--- config.mk ---
export PLATFORM = asap7
export DESIGN_NAME = if_id_queue
export DESIGN_NICKNAME = d
export VERILOG_FILES = /design/src/rtl/if_id_queue.sv
export SDC_FILE = /design/constraint.sdc
export NUM_CORES = 1
export LEC_CHECK = 0
export ABC_CLOCK_PERIOD_IN_PS = 570
export BUFFER_PORTS_ARGS = -buffer_cell BUFx3_ASAP7_75t_R
export CAP_MARGIN = 20
export CORE_UTILIZATION = 55
export CORNER = TC
export DETAILED_ROUTE_END_ITERATION = 10
export HOLD_SLACK_MARGIN = 8.0
export PLACE_DENSITY_LB_ADDON = 0.1
export SYNTH_ARGS = -nofsm -noshare
export SYNTH_HDL_FRONTEND = slang
export SYNTH_SLANG_ARGS = --single-unit
--- constraint.sdc ---
# times in ps, capacitances in fF
create_clock -name clk -period 570 [get_ports clk]
set_input_delay 114 -clock clk [delete_from_list [all_inputs] [get_ports clk]]
set_output_delay 114 -clock clk [all_outputs]
set_load 0.5 [all_outputs]
--- src/rtl/if_id_queue.sv ---
// if_id_queue: fetch-to-decode buffer for the RV32I core.
// Captures the PC of each issued fetch, pairs it with the instruction word
// that the synchronous instruction memory returns one cycle later, and queues
// the pair for decode behind a valid/ready handshake. fetch_ready is the
// credit back to the fetch stage (pc_en).
// Optional build macro IFQ_MISALIGN_EN: when defined, fetches with
// pc[1:0] != 0 are queued as NOP entries flagged with id_misalign.
module if_id_queue #(
  parameter int          DEPTH     = 4,
  parameter logic [31:0] NOP_INSTR = 32'h00000013
) (
  input  logic                     clk,
  input  logic                     reset,
  input  logic                     fetch_valid,
  input  logic [31:0]              fetch_pc,
  input  logic [31:0]              imem_rdata,
  output logic                     fetch_ready,
  input  logic                     flush,
  output logic                     id_valid,
  input  logic                     id_ready,
  output logic [31:0]              id_pc,
  output logic [31:0]              id_instr,
  output logic                     id_misalign,
  output logic [$clog2(DEPTH):0]   count,
  output logic                     ovf_err
);

  localparam int PW = $clog2(DEPTH);
  localparam int CW = PW + 1;
  localparam logic [CW-1:0] DEPTH_C  = CW'(DEPTH);
  localparam logic [CW:0]   DEPTH_CX = (CW+1)'(DEPTH);

  // In-flight stage: the fetch issued last cycle, waiting for its rdata.
  logic        inflight_v_q, inflight_v_d;
  logic [31:0] inflight_pc_q, inflight_pc_d;
`ifdef IFQ_MISALIGN_EN
  logic        inflight_mis_q, inflight_mis_d;
`endif

  // Queue state.
  logic [PW-1:0] wr_ptr_q, wr_ptr_d;
  logic [PW-1:0] rd_ptr_q, rd_ptr_d;
  logic [CW-1:0] count_q, count_d;
  logic          ovf_q, ovf_d;

  // Entry storage.
  logic [31:0] mem_pc_q    [DEPTH];
  logic [31:0] mem_pc_d    [DEPTH];
  logic [31:0] mem_instr_q [DEPTH];
  logic [31:0] mem_instr_d [DEPTH];
`ifdef IFQ_MISALIGN_EN
  logic        mem_mis_q   [DEPTH];
  logic        mem_mis_d   [DEPTH];
`endif

  // Handshake and bookkeeping terms.
  logic          empty;
  logic          full;
  logic          pop;
  logic          push_req;
  logic          push;
  logic          ovf_set;
  logic [31:0]   push_instr;
  logic [CW:0]   occupancy;

  // Capture the issued fetch; a flush kills whatever is being fetched now.
  always_comb begin
    inflight_v_d  = fetch_valid && !flush;
    inflight_pc_d = fetch_pc;
`ifdef IFQ_MISALIGN_EN
    inflight_mis_d = fetch_valid && (fetch_pc[1:0] != 2'b00);
`endif
  end

  // Push/pop decisions, credit computation and head presentation.
  always_comb begin
    empty    = (count_q == '0);
    full     = (count_q == DEPTH_C);
    id_valid = !empty;
    pop      = id_valid && id_ready;
    push_req = inflight_v_q;
    // A pop in the same cycle frees the slot, so a full queue still accepts.
    push     = push_req && (!full || pop);
    ovf_set  = push_req && full && !pop;

`ifdef IFQ_MISALIGN_EN
    push_instr = inflight_mis_q ? NOP_INSTR : imem_rdata;
`else
    push_instr = imem_rdata;
`endif

    // Credit counts the in-flight fetch as already occupying a slot.
    occupancy   = {1'b0, count_q} + (CW+1)'(inflight_v_q) - (CW+1)'(pop);
    fetch_ready = reset || flush || (occupancy < DEPTH_CX);

    if (id_valid) begin
      id_pc    = mem_pc_q[rd_ptr_q];
      id_instr = mem_instr_q[rd_ptr_q];
    end else begin
      id_pc    = 32'h0;
      id_instr = NOP_INSTR;
    end
`ifdef IFQ_MISALIGN_EN
    id_misalign = id_valid && mem_mis_q[rd_ptr_q];
`else
    id_misalign = 1'b0;
`endif

    count   = count_q;
    ovf_err = ovf_q;
  end

  // Next pointer/count/overflow state; flush empties the queue outright.
  always_comb begin
    wr_ptr_d = wr_ptr_q;
    rd_ptr_d = rd_ptr_q;
    count_d  = count_q;
    ovf_d    = ovf_q;
    if (flush) begin
      wr_ptr_d = '0;
      rd_ptr_d = '0;
      count_d  = '0;
    end else begin
      wr_ptr_d = wr_ptr_q + PW'(push);
      rd_ptr_d = rd_ptr_q + PW'(pop);
      count_d  = count_q + CW'(push) - CW'(pop);
      if (ovf_set) begin
        ovf_d = 1'b1;
      end
    end
  end

  // Write the new entry at the tail.
  always_comb begin
    mem_pc_d    = mem_pc_q;
    mem_instr_d = mem_instr_q;
`ifdef IFQ_MISALIGN_EN
    mem_mis_d   = mem_mis_q;
`endif
    if (push && !flush) begin
      mem_pc_d[wr_ptr_q]    = inflight_pc_q;
      mem_instr_d[wr_ptr_q] = push_instr;
`ifdef IFQ_MISALIGN_EN
      mem_mis_d[wr_ptr_q]   = inflight_mis_q;
`endif
    end
  end

  // State registers with synchronous reset.
  always_ff @(posedge clk) begin
    if (reset) begin
      inflight_v_q  <= 1'b0;
      inflight_pc_q <= 32'h0;
`ifdef IFQ_MISALIGN_EN
      inflight_mis_q <= 1'b0;
`endif
      wr_ptr_q <= '0;
      rd_ptr_q <= '0;
      count_q  <= '0;
      ovf_q    <= 1'b0;
      for (int i = 0; i < DEPTH; i++) begin
        mem_pc_q[i]    <= 32'h0;
        mem_instr_q[i] <= NOP_INSTR;
`ifdef IFQ_MISALIGN_EN
        mem_mis_q[i]   <= 1'b0;
`endif
      end
    end else begin
      inflight_v_q  <= inflight_v_d;
      inflight_pc_q <= inflight_pc_d;
`ifdef IFQ_MISALIGN_EN
      inflight_mis_q <= inflight_mis_d;
`endif
      wr_ptr_q    <= wr_ptr_d;
      rd_ptr_q    <= rd_ptr_d;
      count_q     <= count_d;
      ovf_q       <= ovf_d;
      mem_pc_q    <= mem_pc_d;
      mem_instr_q <= mem_instr_d;
`ifdef IFQ_MISALIGN_EN
      mem_mis_q   <= mem_mis_d;
`endif
    end
  end

endmodule

### After elaboration in Yosys (flattened, before gate mapping)

Index checks and enable logic that the tools add are counted.

| word-level totals | value |
|---|---|
| register bits | 297 |
| bits of input ports | 69 |
| output and inout port bits | 71 |
| word-level logic and storage cells | 57 |

| operators by class | value |
|---|---|
| add/subtract/negate cells | 6 |
| order comparisons | 4 |
| equality and inequality tests | 1 |
| multiplexer cells | 12 |
| bitwise operators | 3 |
| reduce and logical (&&, ||, !) cells | 17 |

Operators with widths:

| kind | count |
|---|---|
| $bwmux 128 | 2 |
| $mux 32 | 7 |
| $bmux 32 s2 | 2 |
| $demux 32 s2 | 1 |
| $logic_and 1x1->1 | 7 |
| $ge 3x3->1 const B | 2 |
| $not 2->3 | 2 |
| $add 2x1->2 | 2 |
| $add 3x1->4 | 1 |
| $logic_not 1->1 | 4 |
| $lt 4x3->1 const B | 1 |
| $sub 4x1->4 | 1 |
| $add 3x1->3 | 1 |
| $eq 3x3->1 const B | 1 |
| $logic_not 3->1 | 1 |
| $logic_or 1x1->1 | 3 |
| $lt 3x1->1 const B | 1 |
| $sub 3x1->3 | 1 |
| $reduce_and 2->1 | 1 |
| $reduce_or 2->1 | 1 |
| $not 1->1 | 1 |

### Logic depth before layout (Yosys ltp)

Gate-level depths: netlist (run 1).

| logic depth | value |
|---|---|
| depth after elaboration | 7 |
| depth in mapped cells | 9 |
| gate-level depth less buffers | 8 |

### Worst setup path after synthesis (run 1)

Ideal clock, no wire load.

| timing path | value |
|---|---|
| path kind | reg2out |
| from | register count_q[1] (netlist: count[1]) |
| to | output fetch_ready |
| arrival time | 322.9 ps |
| data required time | 456.0 ps |
| setup slack | 133.1 ps |
| cell stages (with the launch flop) | 10 |
| path buffers | 1 |
| path through | DFFHQNx1 > AND3x1 > INVx1 > BUFx2 > AND3x1 > INVx1 > FAx1 > XNOR2x2 > NAND2x1 > AO21x1 |

| on the way | value |
|---|---|
| cells in the longest elaborated chain, start to end | 6 |
| elaborated cells on any way between the ends | 7 |
| those cells by class | add/sub (2); order compare (1); reduce/logical (4) |

RTL lines:

| element | line | source |
|---|---|---|
| start: declaration | 43 | `logic [CW-1:0] count_q, count_d;` |
| start signal: assignment | 176 | `count_q <= count_d;` |
| branches (longest 3 deep; another with $add 3x1->4) | n/a |  |
| $sub 4x1->4 * | 93 | `occupancy = {1'b0, count_q} + (CW+1)'(inflight_v_q) - (CW+1)'(pop);` |
| $lt 4x3->1 * | 94 | `fetch_ready = reset \|\| flush \|\| (occupancy < DEPTH_CX);` |
| $logic_or 1x1->1 * | 94 |  |
| end: declaration | 17 | `output logic fetch_ready,` |

Every way passes the cells marked *.

### Final worst setup path (run 1)

Same ends and word-level chain as after synthesis.

==> Implementation_results.wiki, run 1 <==
{| class="wikitable"
! Metric !! Value
|-
| R2R Path Start || inflight_v_q
|-
| Rel. slew slack || -9.117%
|-
| Start point of the worst min-delay path || fetch_pc[2]
|-
| Pins over their slew limit || 30
|-
| Capturing element type of the critical path || output pin
|-
| Placer congestion estimate || approximately 0.55
|-
| Setup TNS || 0 ps
|-
| Fraction of the core area covered by cells at the end of the flow || 59.28%
|-
| Post-detailed-route via-to-cell ratio || 8.401
|-
| Antenna Diode Count || 0
|-
| Hold path depth || 2
|-
| Setup slack of the critical path after layout || roughly 27 ps
|-
| Total grt overflow || 0
|-
| Number of fill cells || between 2000 and 2500
|-
| Worst reg2reg setup slack || ~210 ps
|-
| Area of all sequential standard cells || 86.71 um2
|-
| Total track usage || between 10% and 20%
|-
| Core Footprint || 392.7 um2
|-
| Highest achievable clock rate || between 1.5 and 2 GHz
|-
| Series of cell instances along the critical path || AND3x1 -> INVx2 -> AND3x1 -> INVx1 -> FAx1 -> XNOR2x2 -> NAND2x1 -> AO21x1 -> BUFx3
|-
| Top cell by count, worst path || AND3x1
|-
| Dpl hpwl || ~2.5 mm
|-
| Final hold violation count || 0
|-
| Sequential cell area fraction in the yosys report || slightly below 40%
|-
| Syn Inst Count || approximately 1600
|-
| Crit start category || flop
|-
| Die extent in y || 21.97 um
|-
| Data arrival time of the critical path || about 430 ps
|-
| Fraction of layout instances using a drive strength above 1 || 32.97%
|-
| Terminus of the critical flop-to-flop path || mem_pc_q[19]
|-
| Cell Rows || 73
|-
| Hold-fix buffers, CTS || 0
|-
| First drt pass iteration count || 4
|-
| Initial standard-cell utilization of the core || 55.84%
|-
| Post-synthesis cell type count || 29
|-
| Final number of setup-violating endpoints || 0
|-
| Buffer depth of the longest clock path || 3
|-
| Register-to-Register Path Depth || 5
|-
| Count of clock tree sinks || between 200 and 300
|-
| Areal power density over the cells || 5444 nW/um2
|-
| Final cell count without fillers || approximately 1800
|-
| Max stage delay on crit path || about 82 ps
|-
| Number of H-tree levels || 2
|-
| Worst slack at placement || roughly 120 ps
|-
| Mean area per synthesized cell || 0.1359 um2
|-
| Critical Path Slowest Stage Cell || DFFHQNx1
|-
| First-pass GRT wire length || 7.376 mm
|-
| Number of buffers added on ports || between 100 and 150
|-
| Clk root buf || BUFx4
|-
| Leakage || around 0.22 uW
|-
| Unrepaired setup endpoints after global routing || no
|-
| Max-capacitance violation count || 0
|-
| Critical path peak fanout || 8
|-
| Combined area of all synthesized cells || around 220 um2
|-
| Antenna-violating nets left || 0
|-
| Type of the worst setup path || reg2out
|-
| Wirelength, routed || 4.762 mm
|-
| I/O pin count || 140
|-
| Pin count of the biggest net entering global routing || 161
|-
| Synthesis-stage register bit count || ~300
|-
| First-iteration detailed-routing DRC count || 317
|-
| Count of nets after finishing || 1699
|-
| Length of routed M4 wiring || about 400 um
|-
| Dominant register cell in the synthesized netlist || DFFHQNx1
|-
| Final routed wire length divided by cell count || about 2.6 um
|-
| Overall power || around 1300 uW
|-
| Synthesis Warnings || 1
|-
| Inserted Clock Buffers || 38
|-
| Clock slew seen by the registers of the worst setup and hold paths || about 15 ps
|-
| Clock tree from TritonCTS || built
|-
| Setup Skew || 6.533 ps
|-
| Area of the multi-input gates || ~110 um2
|-
| Number of vias in the routed layout || ~15000
|-
| M3 Wirelength || between 2 and 2.5 mm
|-
| IR drop worst, VDD || ~1.8 mV
|-
| Full die area || 482.6 um2
|-
| Number of gates resized after CTS || 0
|-
| Post-CTS repair timing setup buffer count || 0
|-
| Worst endpoint required time || between 400 and 500 ps
|-
| Status || complete, but fails checks
|-
| Clk Latency, worst-skew pair || approximately 97 ps
|-
| P&R area growth vs syn || 6.163%
|-
| Actual transition at the worst max-transition pin || ~350 ps
|-
| Cells after DPL || ~1700
|-
| Final critical path time including I/O delays and setup || roughly 540 ps
|-
| Violations in the final reports || max-slew violations
|-
| Wire length on M2 || a little under 2 mm
|-
| Die Span X || approximately 22 um
|-
| Fraction of the cycle the final worst path needs || a little over nine tenths
|-
| Ys async rst share || 0%
|-
| Path category of the worst min-delay check || in2reg
|-
| End point of the worst hold path || inflight_pc_q[2]
|-
| Synth Net Count || between 1500 and 2000
|-
| Number of global-route vias before repair || about 14000
|-
| DRC errors left || 0
|}
worst max-delay path: cells and delay by family (launching register included):
kind                     cells  cell delay, ps
XOR/XNOR                     1              47
buffers and inverters        3              45
AND/OR/NAND/NOR              3              91
AO/OA/AOI/OAI                1              24
flip-flops                   1              82
adder cells (fa/ha/maj)      1              40
cells in the mapped netlist (2+ instances only):
master / number / area, um2
XNOR2x2: 3 / 0.4811
OA21x2: 62 / 6.328
DFFHQNx1: 297 / 86.61
OR4x1: 10 / 1.021
NAND2x1: 195 / 17.06
BUFx4f: 6 / 0.6998
OR2x2: 6 / 0.5249
AND2x2: 35 / 3.062
AOI211x1: 184 / 32.19
AND4x1: 183 / 18.68
INVx2: 2 / 0.1166
BUFx12f: 6 / 1.575
BUFx6f: 2 / 0.2916
AND3x1: 6 / 0.5249
BUFx2: 154 / 11.23
OAI21x1: 3 / 0.3499
AO31x2: 9 / 2.100
INVx1: 204 / 8.923
BUFx3: 17 / 1.487
NOR2x1: 4 / 0.3499
OR3x1: 11 / 0.9623
OA211x2: 191 / 22.28
AO21x1: 18 / 1.575
area by class of cell:
| type | instances | area share, % |
|---|---|---|
| clock buffers | 67 | 4.158 |
| inverters | 206 | 3.902 |
| multi-input cells | 925 | 46.54 |
| flip-flops and latches | 297 | 37.24 |
| well taps | 146 | 1.829 |
| tie cells | 1 | 0.01879 |
| repair buffers | 160 | 6.313 |
registers in the layout (all words and copies together) (netlist names):
name / cells
rd_ptr_q: 2
mem_instr_q: 128
wr_ptr_q: 2
mem_pc_q: 128
inflight_v_q: 1
count: 3
inflight_pc_q: 32
ovf_err: 1
metrics by stage:
stage          hold slack, ps  area (um2)
6_report                32.73       232.8
5_1_grt                 23.43       232.8
4_1_cts                 29.39       232.8
3_5_place_dp            57.95       223.1
3_3_place_gp            58.13       223.1
2_1_floorplan           56.59       219.3
layer usage:
layer | GRT usage (%) | up-vias | part of all wire [%]
M7 | 0 | - | 0
M6 | 0 | 0 | 0
M5 | 2.284 | 0 | 2.5
M4 | 2.665 | 124 | 8.4
M3 | 22.38 | 805 | 48
M2 | 29.43 | 8451 | 42
M1 | - | 5759 | -
worst max path at each step:
stage,endpoint,from,slack [ps],cells after the start
after CTS,fetch_ready,count[1],24,9
final,fetch_ready,count[1],27,9
after floorplan,fetch_ready,count[1],133,9
after global placement,fetch_ready,id_ready,124,8
after global routing,fetch_ready,count[1],6,9
after detailed placement,fetch_ready,id_ready,122,8
where the power goes:
group	internal [uW]	total [uW]	switching, uW
Combinational	39.5	93.0	53.3
Clock	310	535	225
Sequential	630	639	9.12
Total	979	1270	288
cell usage in the layout (no fill, tap or decap):
cell type / netlist / layout
INVx2: 2 / 5
OA211x2: 191 / 191
OA21x2: 62 / 62
BUFx2: 154 / 13
DFFHQNx1: 297 / 293
NOR2x2: 1 / 1
XNOR2x2: 3 / 3
AOI211x1: 184 / 184
TIELOx1: 1 / 1
DFFHQNx3: 0 / 3
INVx1: 204 / 201
OR4x1: 10 / 10
BUFx4f: 6 / 11
BUFx10: 0 / 2
DFFHQNx2: 0 / 1
BUFx8: 0 / 36
FAx1: 1 / 1
AO21x1: 18 / 17
AOI21x1: 1 / 1
BUFx4: 0 / 5
AO21x2: 0 / 1
NAND2x1: 195 / 195
OR3x1: 11 / 11
BUFx3: 17 / 149
AND3x1: 6 / 6
AO31x2: 9 / 9
AND4x1: 183 / 183
NOR2x1: 4 / 4
BUFx24: 0 / 1
OR2x2: 6 / 6
AND2x2: 35 / 35
AND2x4: 1 / 1
AO211x2: 1 / 1
BUFx6f: 2 / 10
OAI21x1: 3 / 3
logic make-up (layout without fill, tap and decap cells):
group | Yosys count | after routing | synth area share, %
XOR/XNOR | 3 | 3 | 0.2194
flip-flops | 297 | 297 | 39.49
buffers and inverters | 391 | 433 | 11.09
adder cells (fa/ha/maj) | 1 | 1 | 0.09308
AO/OA/AOI/OAI | 469 | 469 | 29.72
AND/OR/NAND/NOR | 452 | 452 | 19.37
other | 1 | 1 | 0.01995
Power figures use the tool's default switching activity.
==> inputs of run 2 (changes only) <==
--- a/config.mk
+++ b/config.mk
@@ -13,6 +13,7 @@
 export DETAILED_ROUTE_END_ITERATION = 10
 export HOLD_SLACK_MARGIN = 8.0
 export PLACE_DENSITY_LB_ADDON = 0.1
+export SETUP_SLACK_MARGIN = 40.0
 export SYNTH_ARGS = -nofsm -noshare
 export SYNTH_HDL_FRONTEND = slang
 export SYNTH_SLANG_ARGS = --single-unit
==> Implementation_results.wiki, run 2 (synthesis gave the netlist of run 1 again) <==
{| class="wikitable"
! Metric !! Value
|-
| Status || complete, but fails checks
|-
| Violations in the final reports || max-slew violations
|-
| Initial standard-cell utilization of the core || 55.84% (unchanged)
|-
| Max-capacitance violation count || 0 (unchanged)
|-
| Capturing element type of the critical path || output pin
|-
| Number of fill cells || 2035 (+0.25%)
|-
| Buffering stage count on the worst path with inverters included || 3 (unchanged)
|-
| Net switching power || 287.1 uW (-0.21%)
|-
| Full die area || 482.6 um2 (unchanged)
|-
| Number of H-tree levels || 2 (unchanged)
|-
| Power share of the sequential group || 50.4% (about the same)
|-
| Combinational power share || 7.4% (about the same)
|-
| First-iteration detailed-routing DRC count || 307 (-3.2%)
|-
| Clock network power share || 42.2% (about the same)
|-
| Die extent in y || 21.97 um (unchanged)
|-
| Antenna-violating nets left || 0 (unchanged)
|-
| Cells after DPL || 1735 (unchanged)
|-
| Number of buffers added on ports || 138 (unchanged)
|-
| Placed Instance Area || 223.1 um2 (unchanged)
|-
| I/O pin count || 140 (unchanged)
|-
| Clk root buf || BUFx4
|-
| Highest achievable clock rate || 1.954 GHz (+6.0%)
|-
| Inserted Clock Buffers || 38 (unchanged)
|-
| Total track usage || 11.64% (about the same)
|-
| Clock slew seen by the registers of the worst setup and hold paths || 15 ps (about the same)
|-
| Pins over their slew limit || 28 (-6.7%)
|-
| Final routed wire length divided by cell count || 2.634 um (-0.31%)
|-
| Buffer depth of the longest clock path || 3 (unchanged)
|-
| Critical Path Slowest Stage Cell || DFFHQNx2
|-
| Setup slack of the critical path after layout || 58.14 ps (+30.77 ps)
|-
| Data arrival time of the critical path || 398 ps (-31 ps)
|-
| Worst endpoint required time || 456 ps (about the same)
|-
| Registers with the most flip-flops || mem_instr_q x128, mem_pc_q x128, inflight_pc_q x32
|-
| Layout Cell Area excl Fill || 232.9 um2 (about the same)
|-
| Type of the worst setup path || reg2out
|-
| Hold-fix buffers, CTS || 0 (unchanged)
|-
| Fraction of the cycle the final worst path needs || 89.80% (-5.4 points)
|-
| Total grt overflow || 0 (unchanged)
|-
| Crit start category || flop
|-
| Post-detailed-route via-to-cell ratio || 8.397 (about the same)
|-
| Setup Skew || 6.244 ps (-0.2886 ps)
|-
| Count of clock tree sinks || 297 (unchanged)
|-
| Clock tree from TritonCTS || built
|-
| Final critical path time including I/O delays and setup || 511.9 ps (-30.77 ps)
|-
| Number of global-route vias before repair || 13576 (+0.088%)
|-
| Pin count of the biggest net entering global routing || 161 (unchanged)
|-
| Cell type group with the largest total delay on the critical path || simple AND/OR/NAND/NOR gates
|-
| Number of vias in the routed layout || 15140 (+0.0066%)
|-
| Series of cell instances along the critical path || AND3x2 -> INVx2 -> AND3x1 -> INVx1 -> FAx1 -> XNOR2x2 -> NAND2x1 -> AO21x1 -> BUFx3
|-
| Max stage delay on crit path || 75 ps (-7 ps)
|-
| Final hold violation count || 0 (unchanged)
|-
| Cell Rows || 73 (unchanged)
|-
| Critical Path Source || count[2]
|-
| Internal power component || 979.7 uW (about the same)
|-
| Worst slack at placement || 122.0 ps (unchanged)
|-
| Critical path peak fanout || 6 (-2)
|-
| Clk Latency, worst-skew pair || 97 ps (about the same)
|-
| Dpl hpwl || 2.475 mm (unchanged)
|-
| Sw Share || 22.66% (-0.041 points)
|-
| Fraction of layout instances using a drive strength above 1 || 33.19% (+0.22 points)
|-
| Areal power density over the cells || 5439 nW/um2 (about the same)
|-
| R2R Path Start || wr_ptr_q[0]
|-
| Rel. slew slack || -7.091% (+2.0 points)
|-
| Final number of setup-violating endpoints || 0 (unchanged)
|-
| Die Span X || 21.97 um (unchanged)
|-
| IR drop worst, VDD || 1.845 mV (+0.24%)
|-
| Placer congestion estimate || 0.5462 (unchanged)
|-
| Setup TNS || 0 ps (unchanged)
|-
| Actual transition at the worst max-transition pin || 342.7 ps (-6.484 ps)
|-
| Highest-count cells in the layout ignoring fill and taps || DFFHQNx1, INVx1, NAND2x1, OA211x2, AOI211x1
|-
| Core Footprint || 392.7 um2 (unchanged)
|-
| Path category of the worst min-delay check || in2reg
|-
| P&R area growth vs syn || 6.223% (about the same)
|-
| Antenna Diode Count || 0 (unchanged)
|-
| Leakage || 0.2174 uW (+0.16%)
|-
| Final cell count without fillers || 1803 (+0.055%)
|-
| DRC errors left || 0 (unchanged)
|-
| First-pass GRT wire length || 7.379 mm (about the same)
|-
| Most common cell after layout, fill and taps aside || DFFHQNx1
|-
| Count of nets after finishing || 1700 (+0.059%)
|-
| Unrepaired setup endpoints after global routing || no
|-
| Start point of the worst min-delay path || fetch_pc[7]
|-
| Wirelength, routed || 4.750 mm (-0.25%)
|-
| First drt pass iteration count || 4 (unchanged)
|}
==> run 2: cell count changes in the layout (fill, tap and decap cells not counted), sizes merged <==
cell / previous run / this run
BUF: 227 / 228
==> run 2: final cells by class <==
cell class,count,area [um2],area share (%)
inverters,206,9.083,3.899
multi-input cells,925,108.4,46.52
tie cells,1,0.04374,0.01878
repair buffers,161,14.78,6.347
clock buffers,67,9.681,4.156
well taps,146,4.257,1.828
flip-flops and latches,297,86.74,37.23
==> run 2: what timing repair did <==
item	4_1_cts	5_1_grt
setup endpoints to repair	1	1
resized for setup	2	1
setup buffers	1	0
endpoints found under the hold margin	0	0
pin swaps	0	1
==> run 2: final timing paths <==
kind              slack (ps)  depth (start not counted)                to
setup / recovery          58                          9       fetch_ready
hold / removal            33                          2  inflight_pc_q[7]
setup reg to reg         206                          5   mem_instr_q[39]
hold reg to reg           58                          1      mem_pc_q[94]
==> run 2: metrics by stage <==
stage | hold WS (ps) | util [%] | power, uW
floorplan | 56.59 | - | 730.0
global placement | 58.13 | 56.81 | 751.0
detailed placement | 57.95 | 56.81 | 750.9
CTS | 29.39 | 59.31 | 1271
global route | 23.43 | 59.31 | 1297
finish | 32.67 | 59.31 | 1267
==> run 2: routing by layer <==
metal	wire (um)	vias up	GRT usage (%)
M6	0	0	0
M7	0	-	0
M5	117	0	2.284
M1	-	5761	-
M3	2249	829	22.40
M4	416	122	2.665
M2	1967	8428	29.43
==> run 2: power groups by stage <==
| stage | clock, uW | combinational (uW) | sequential, uW |
|---|---|---|---|
| after floorplan | 0 | 73.2 | 657 |
| after global placement | 0 | 92.5 | 658 |
| after detailed placement | 0 | 92.3 | 659 |
| after CTS | 538 | 93.0 | 639 |
| after global routing | 561 | 97.6 | 639 |
| final | 535 | 93.2 | 639 |
==> inputs of run 3 (changes only) <==
--- a/config.mk
+++ b/config.mk
@@ -13,6 +13,7 @@
 export DETAILED_ROUTE_END_ITERATION = 10
 export HOLD_SLACK_MARGIN = 8.0
 export PLACE_DENSITY_LB_ADDON = 0.1
+export REMOVE_ABC_BUFFERS = 1
 export SETUP_SLACK_MARGIN = 40.0
 export SYNTH_ARGS = -nofsm -noshare
 export SYNTH_HDL_FRONTEND = slang
==> Implementation_results.wiki, run 3 (synthesis gave the netlist of run 1 again) <==
{| class="wikitable"
! Metric !! Value
|-
| Number of buffers added on ports || 138 (unchanged)
|-
| Buffer depth of the longest clock path || 3 (unchanged)
|-
| Critical Path Source || rd_ptr_q[0]
|-
| Critical path peak fanout || 96 (+90)
|-
| Most common cell after layout, fill and taps aside || DFFHQNx1
|-
| Final critical path time including I/O delays and setup || 528.0 ps (+16.15 ps)
|-
| Leakage || 0.2196 uW (+1.0%)
|-
| Pin count of the biggest net entering global routing || 134 (-17%)
|-
| First-pass GRT wire length || 7.425 mm (+0.62%)
|-
| Dpl hpwl || 2.509 mm (+1.4%)
|-
| DRC errors left || 0 (unchanged)
|-
| First drt pass iteration count || 3 (-1)
|-
| Unrepaired setup endpoints after global routing || no
|-
| Full die area || 482.6 um2 (unchanged)
|-
| Type of the worst setup path || reg2out
|-
| Actual transition at the worst max-transition pin || 294.0 ps (-48.67 ps)
|-
| Max-capacitance violation count || 0 (unchanged)
|-
| Setup Skew || 6.581 ps (+0.3370 ps)
|-
| IR drop worst, VDD || 1.895 mV (+2.7%)
|-
| Clock slew seen by the registers of the worst setup and hold paths || 15 ps (about the same)
|-
| Capturing element type of the critical path || output pin
|-
| Number of vias in the routed layout || 15134 (-0.040%)
|-
| Highest-count cells in the layout ignoring fill and taps || DFFHQNx1, INVx1, NAND2x1, OA211x2, AOI211x1
|-
| Status || finished, final reports clean
|-
| Antenna Diode Count || 0 (unchanged)
|-
| First-iteration detailed-routing DRC count || 312 (+1.6%)
|-
| Highest achievable clock rate || 1.894 GHz (-3.1%)
|-
| P&R area growth vs syn || 6.469%
|-
| Count of clock tree sinks || 297 (unchanged)
|-
| Final routed wire length divided by cell count || 2.614 um (-0.78%)
|-
| Clk root buf || BUFx4
|-
| Number of H-tree levels || 2 (unchanged)
|-
| Total track usage || 11.73% (+0.083 points)
|-
| Start point of the worst min-delay path || fetch_pc[19]
|-
| Crit start category || flop
|-
| Cell Rows || 73 (unchanged)
|-
| Core Footprint || 392.7 um2 (unchanged)
|-
| Fraction of the core area covered by cells at the end of the flow || 59.45% (+0.14 points)
|-
| Final number of setup-violating endpoints || 0 (unchanged)
|-
| Worst endpoint required time || 456 ps (about the same)
|-
| Fraction of layout instances using a drive strength above 1 || 33.51% (+0.32 points)
|-
| Fraction of the cycle the final worst path needs || 92.63% (+2.8 points)
|-
| Die Span X || 21.97 um (unchanged)
|-
| Wirelength, routed || 4.734 mm (-0.34%)
|-
| Rel. slew slack || 8.120% (+15 points)
|-
| Initial standard-cell utilization of the core || 55.84% (unchanged)
|-
| Data arrival time of the critical path || 414 ps (+16 ps)
|-
| I/O pin count || 140 (unchanged)
|-
| Placed Instance Area || 223.7 um2 (+0.27%)
|-
| Number of fill cells || 2105 (+3.4%)
|-
| Path category of the worst min-delay check || in2reg
|-
| Count of nets after finishing || 1709 (+0.53%)
|-
| Post-detailed-route via-to-cell ratio || 8.357 (-0.48%)
|-
| Pins over their slew limit || 0 (-100%)
|-
| Inserted Clock Buffers || 38 (unchanged)
|-
| Placer congestion estimate || 0.5267 (-3.6%)
|-
| Length of routed M4 wiring || 392 um (-5.8%)
|-
| Die extent in y || 21.97 um (unchanged)
|-
| Hold-fix buffers, CTS || 0 (unchanged)
|-
| Number of global-route vias before repair || 13786 (+1.5%)
|-
| Total grt overflow || 0 (unchanged)
|-
| M3 Wirelength || 2.245 mm (-0.18%)
|-
| R2R Path Start || count[2]
|-
| Layout Cell Area excl Fill || 233.5 um2 (+0.23%)
|-
| Clock tree from TritonCTS || built
|-
| Antenna-violating nets left || 0 (unchanged)
|-
| Registers with the most flip-flops || mem_instr_q x128, mem_pc_q x128, inflight_pc_q x32
|-
| Wire length on M2 || 1.982 mm (+0.76%)
|-
| Clk Latency, worst-skew pair || 99 ps (+2 ps)
|-
| Final hold violation count || 0 (unchanged)
|-
| Areal power density over the cells || 5310 nW/um2 (-2.4%)
|}
## run 3: path summary, 6_finish.rpt
| path | endpoint | slack, ps | depth (start not counted) |
|---|---|---|---|
| setup / recovery | id_instr[14] | 42 | 5 |
| hold / removal | inflight_pc_q[19] | 33 | 2 |
| setup reg to reg | mem_pc_q[105] | 183 | 6 |
| hold reg to reg | mem_pc_q[76] | 58 | 1 |
## run 3: through the flow
stage	setup WS (ps)	hold slack (ps)	TNS, ps	std cells	power (uW)
after floorplan	-552.7	55.75	-139947	1429	724.1
final	41.99	32.59	0	1811	1240
after global placement	124.5	58.14	0	1738	750.4
after detailed placement	119.5	57.94	0	1738	750.8
after global routing	40.58	22.53	0	1811	1271
after CTS	43.25	27.05	0	1805	1244
## run 3: power breakdown
part,internal (uW),leakage (uW),switching (uW),total [uW]
clock network,285,0.0115,222,507
registers,630,0.0658,9.08,639
logic,40.2,0.142,53.3,93.6
## run 3: timing repair
action                                  CTS  global route
endpoints found under the setup margin   13            38
pin swaps                                 0             1
setup buffers                             1             6
endpoints found under the hold margin     0             0
resized for setup                         2             1
## run 3: cell type report
cell class	count	area, um2	share of cell area, %
tie	1	0.04374	0.01873
tap	146	4.257	1.823
clock buffer	66	9.025	3.865
sequential	297	86.74	37.15
inverter	206	9.083	3.890
timing repair buffer	170	15.98	6.844
multi-input combinational	925	108.4	46.41
## run 3: layer usage
layer  global-route usage (%)  vias to the layer above  part of all wire (%)
M1                          -                     5778                     -
M2                      29.68                     8412                    42
M3                      22.58                      804                    47
M4                      2.504                      140                   8.3
M5                      2.460                        0                   2.4
M6                          0                        0                     0
M7                          0                        -                     0
## run 3: worst max-delay path, cell delays in order (launching register included)
cell	delay, ps
DFFHQNx3	90
BUFx10	45
NAND2x1	42
OA211x2	33
OA21x2	23
BUFx3	18
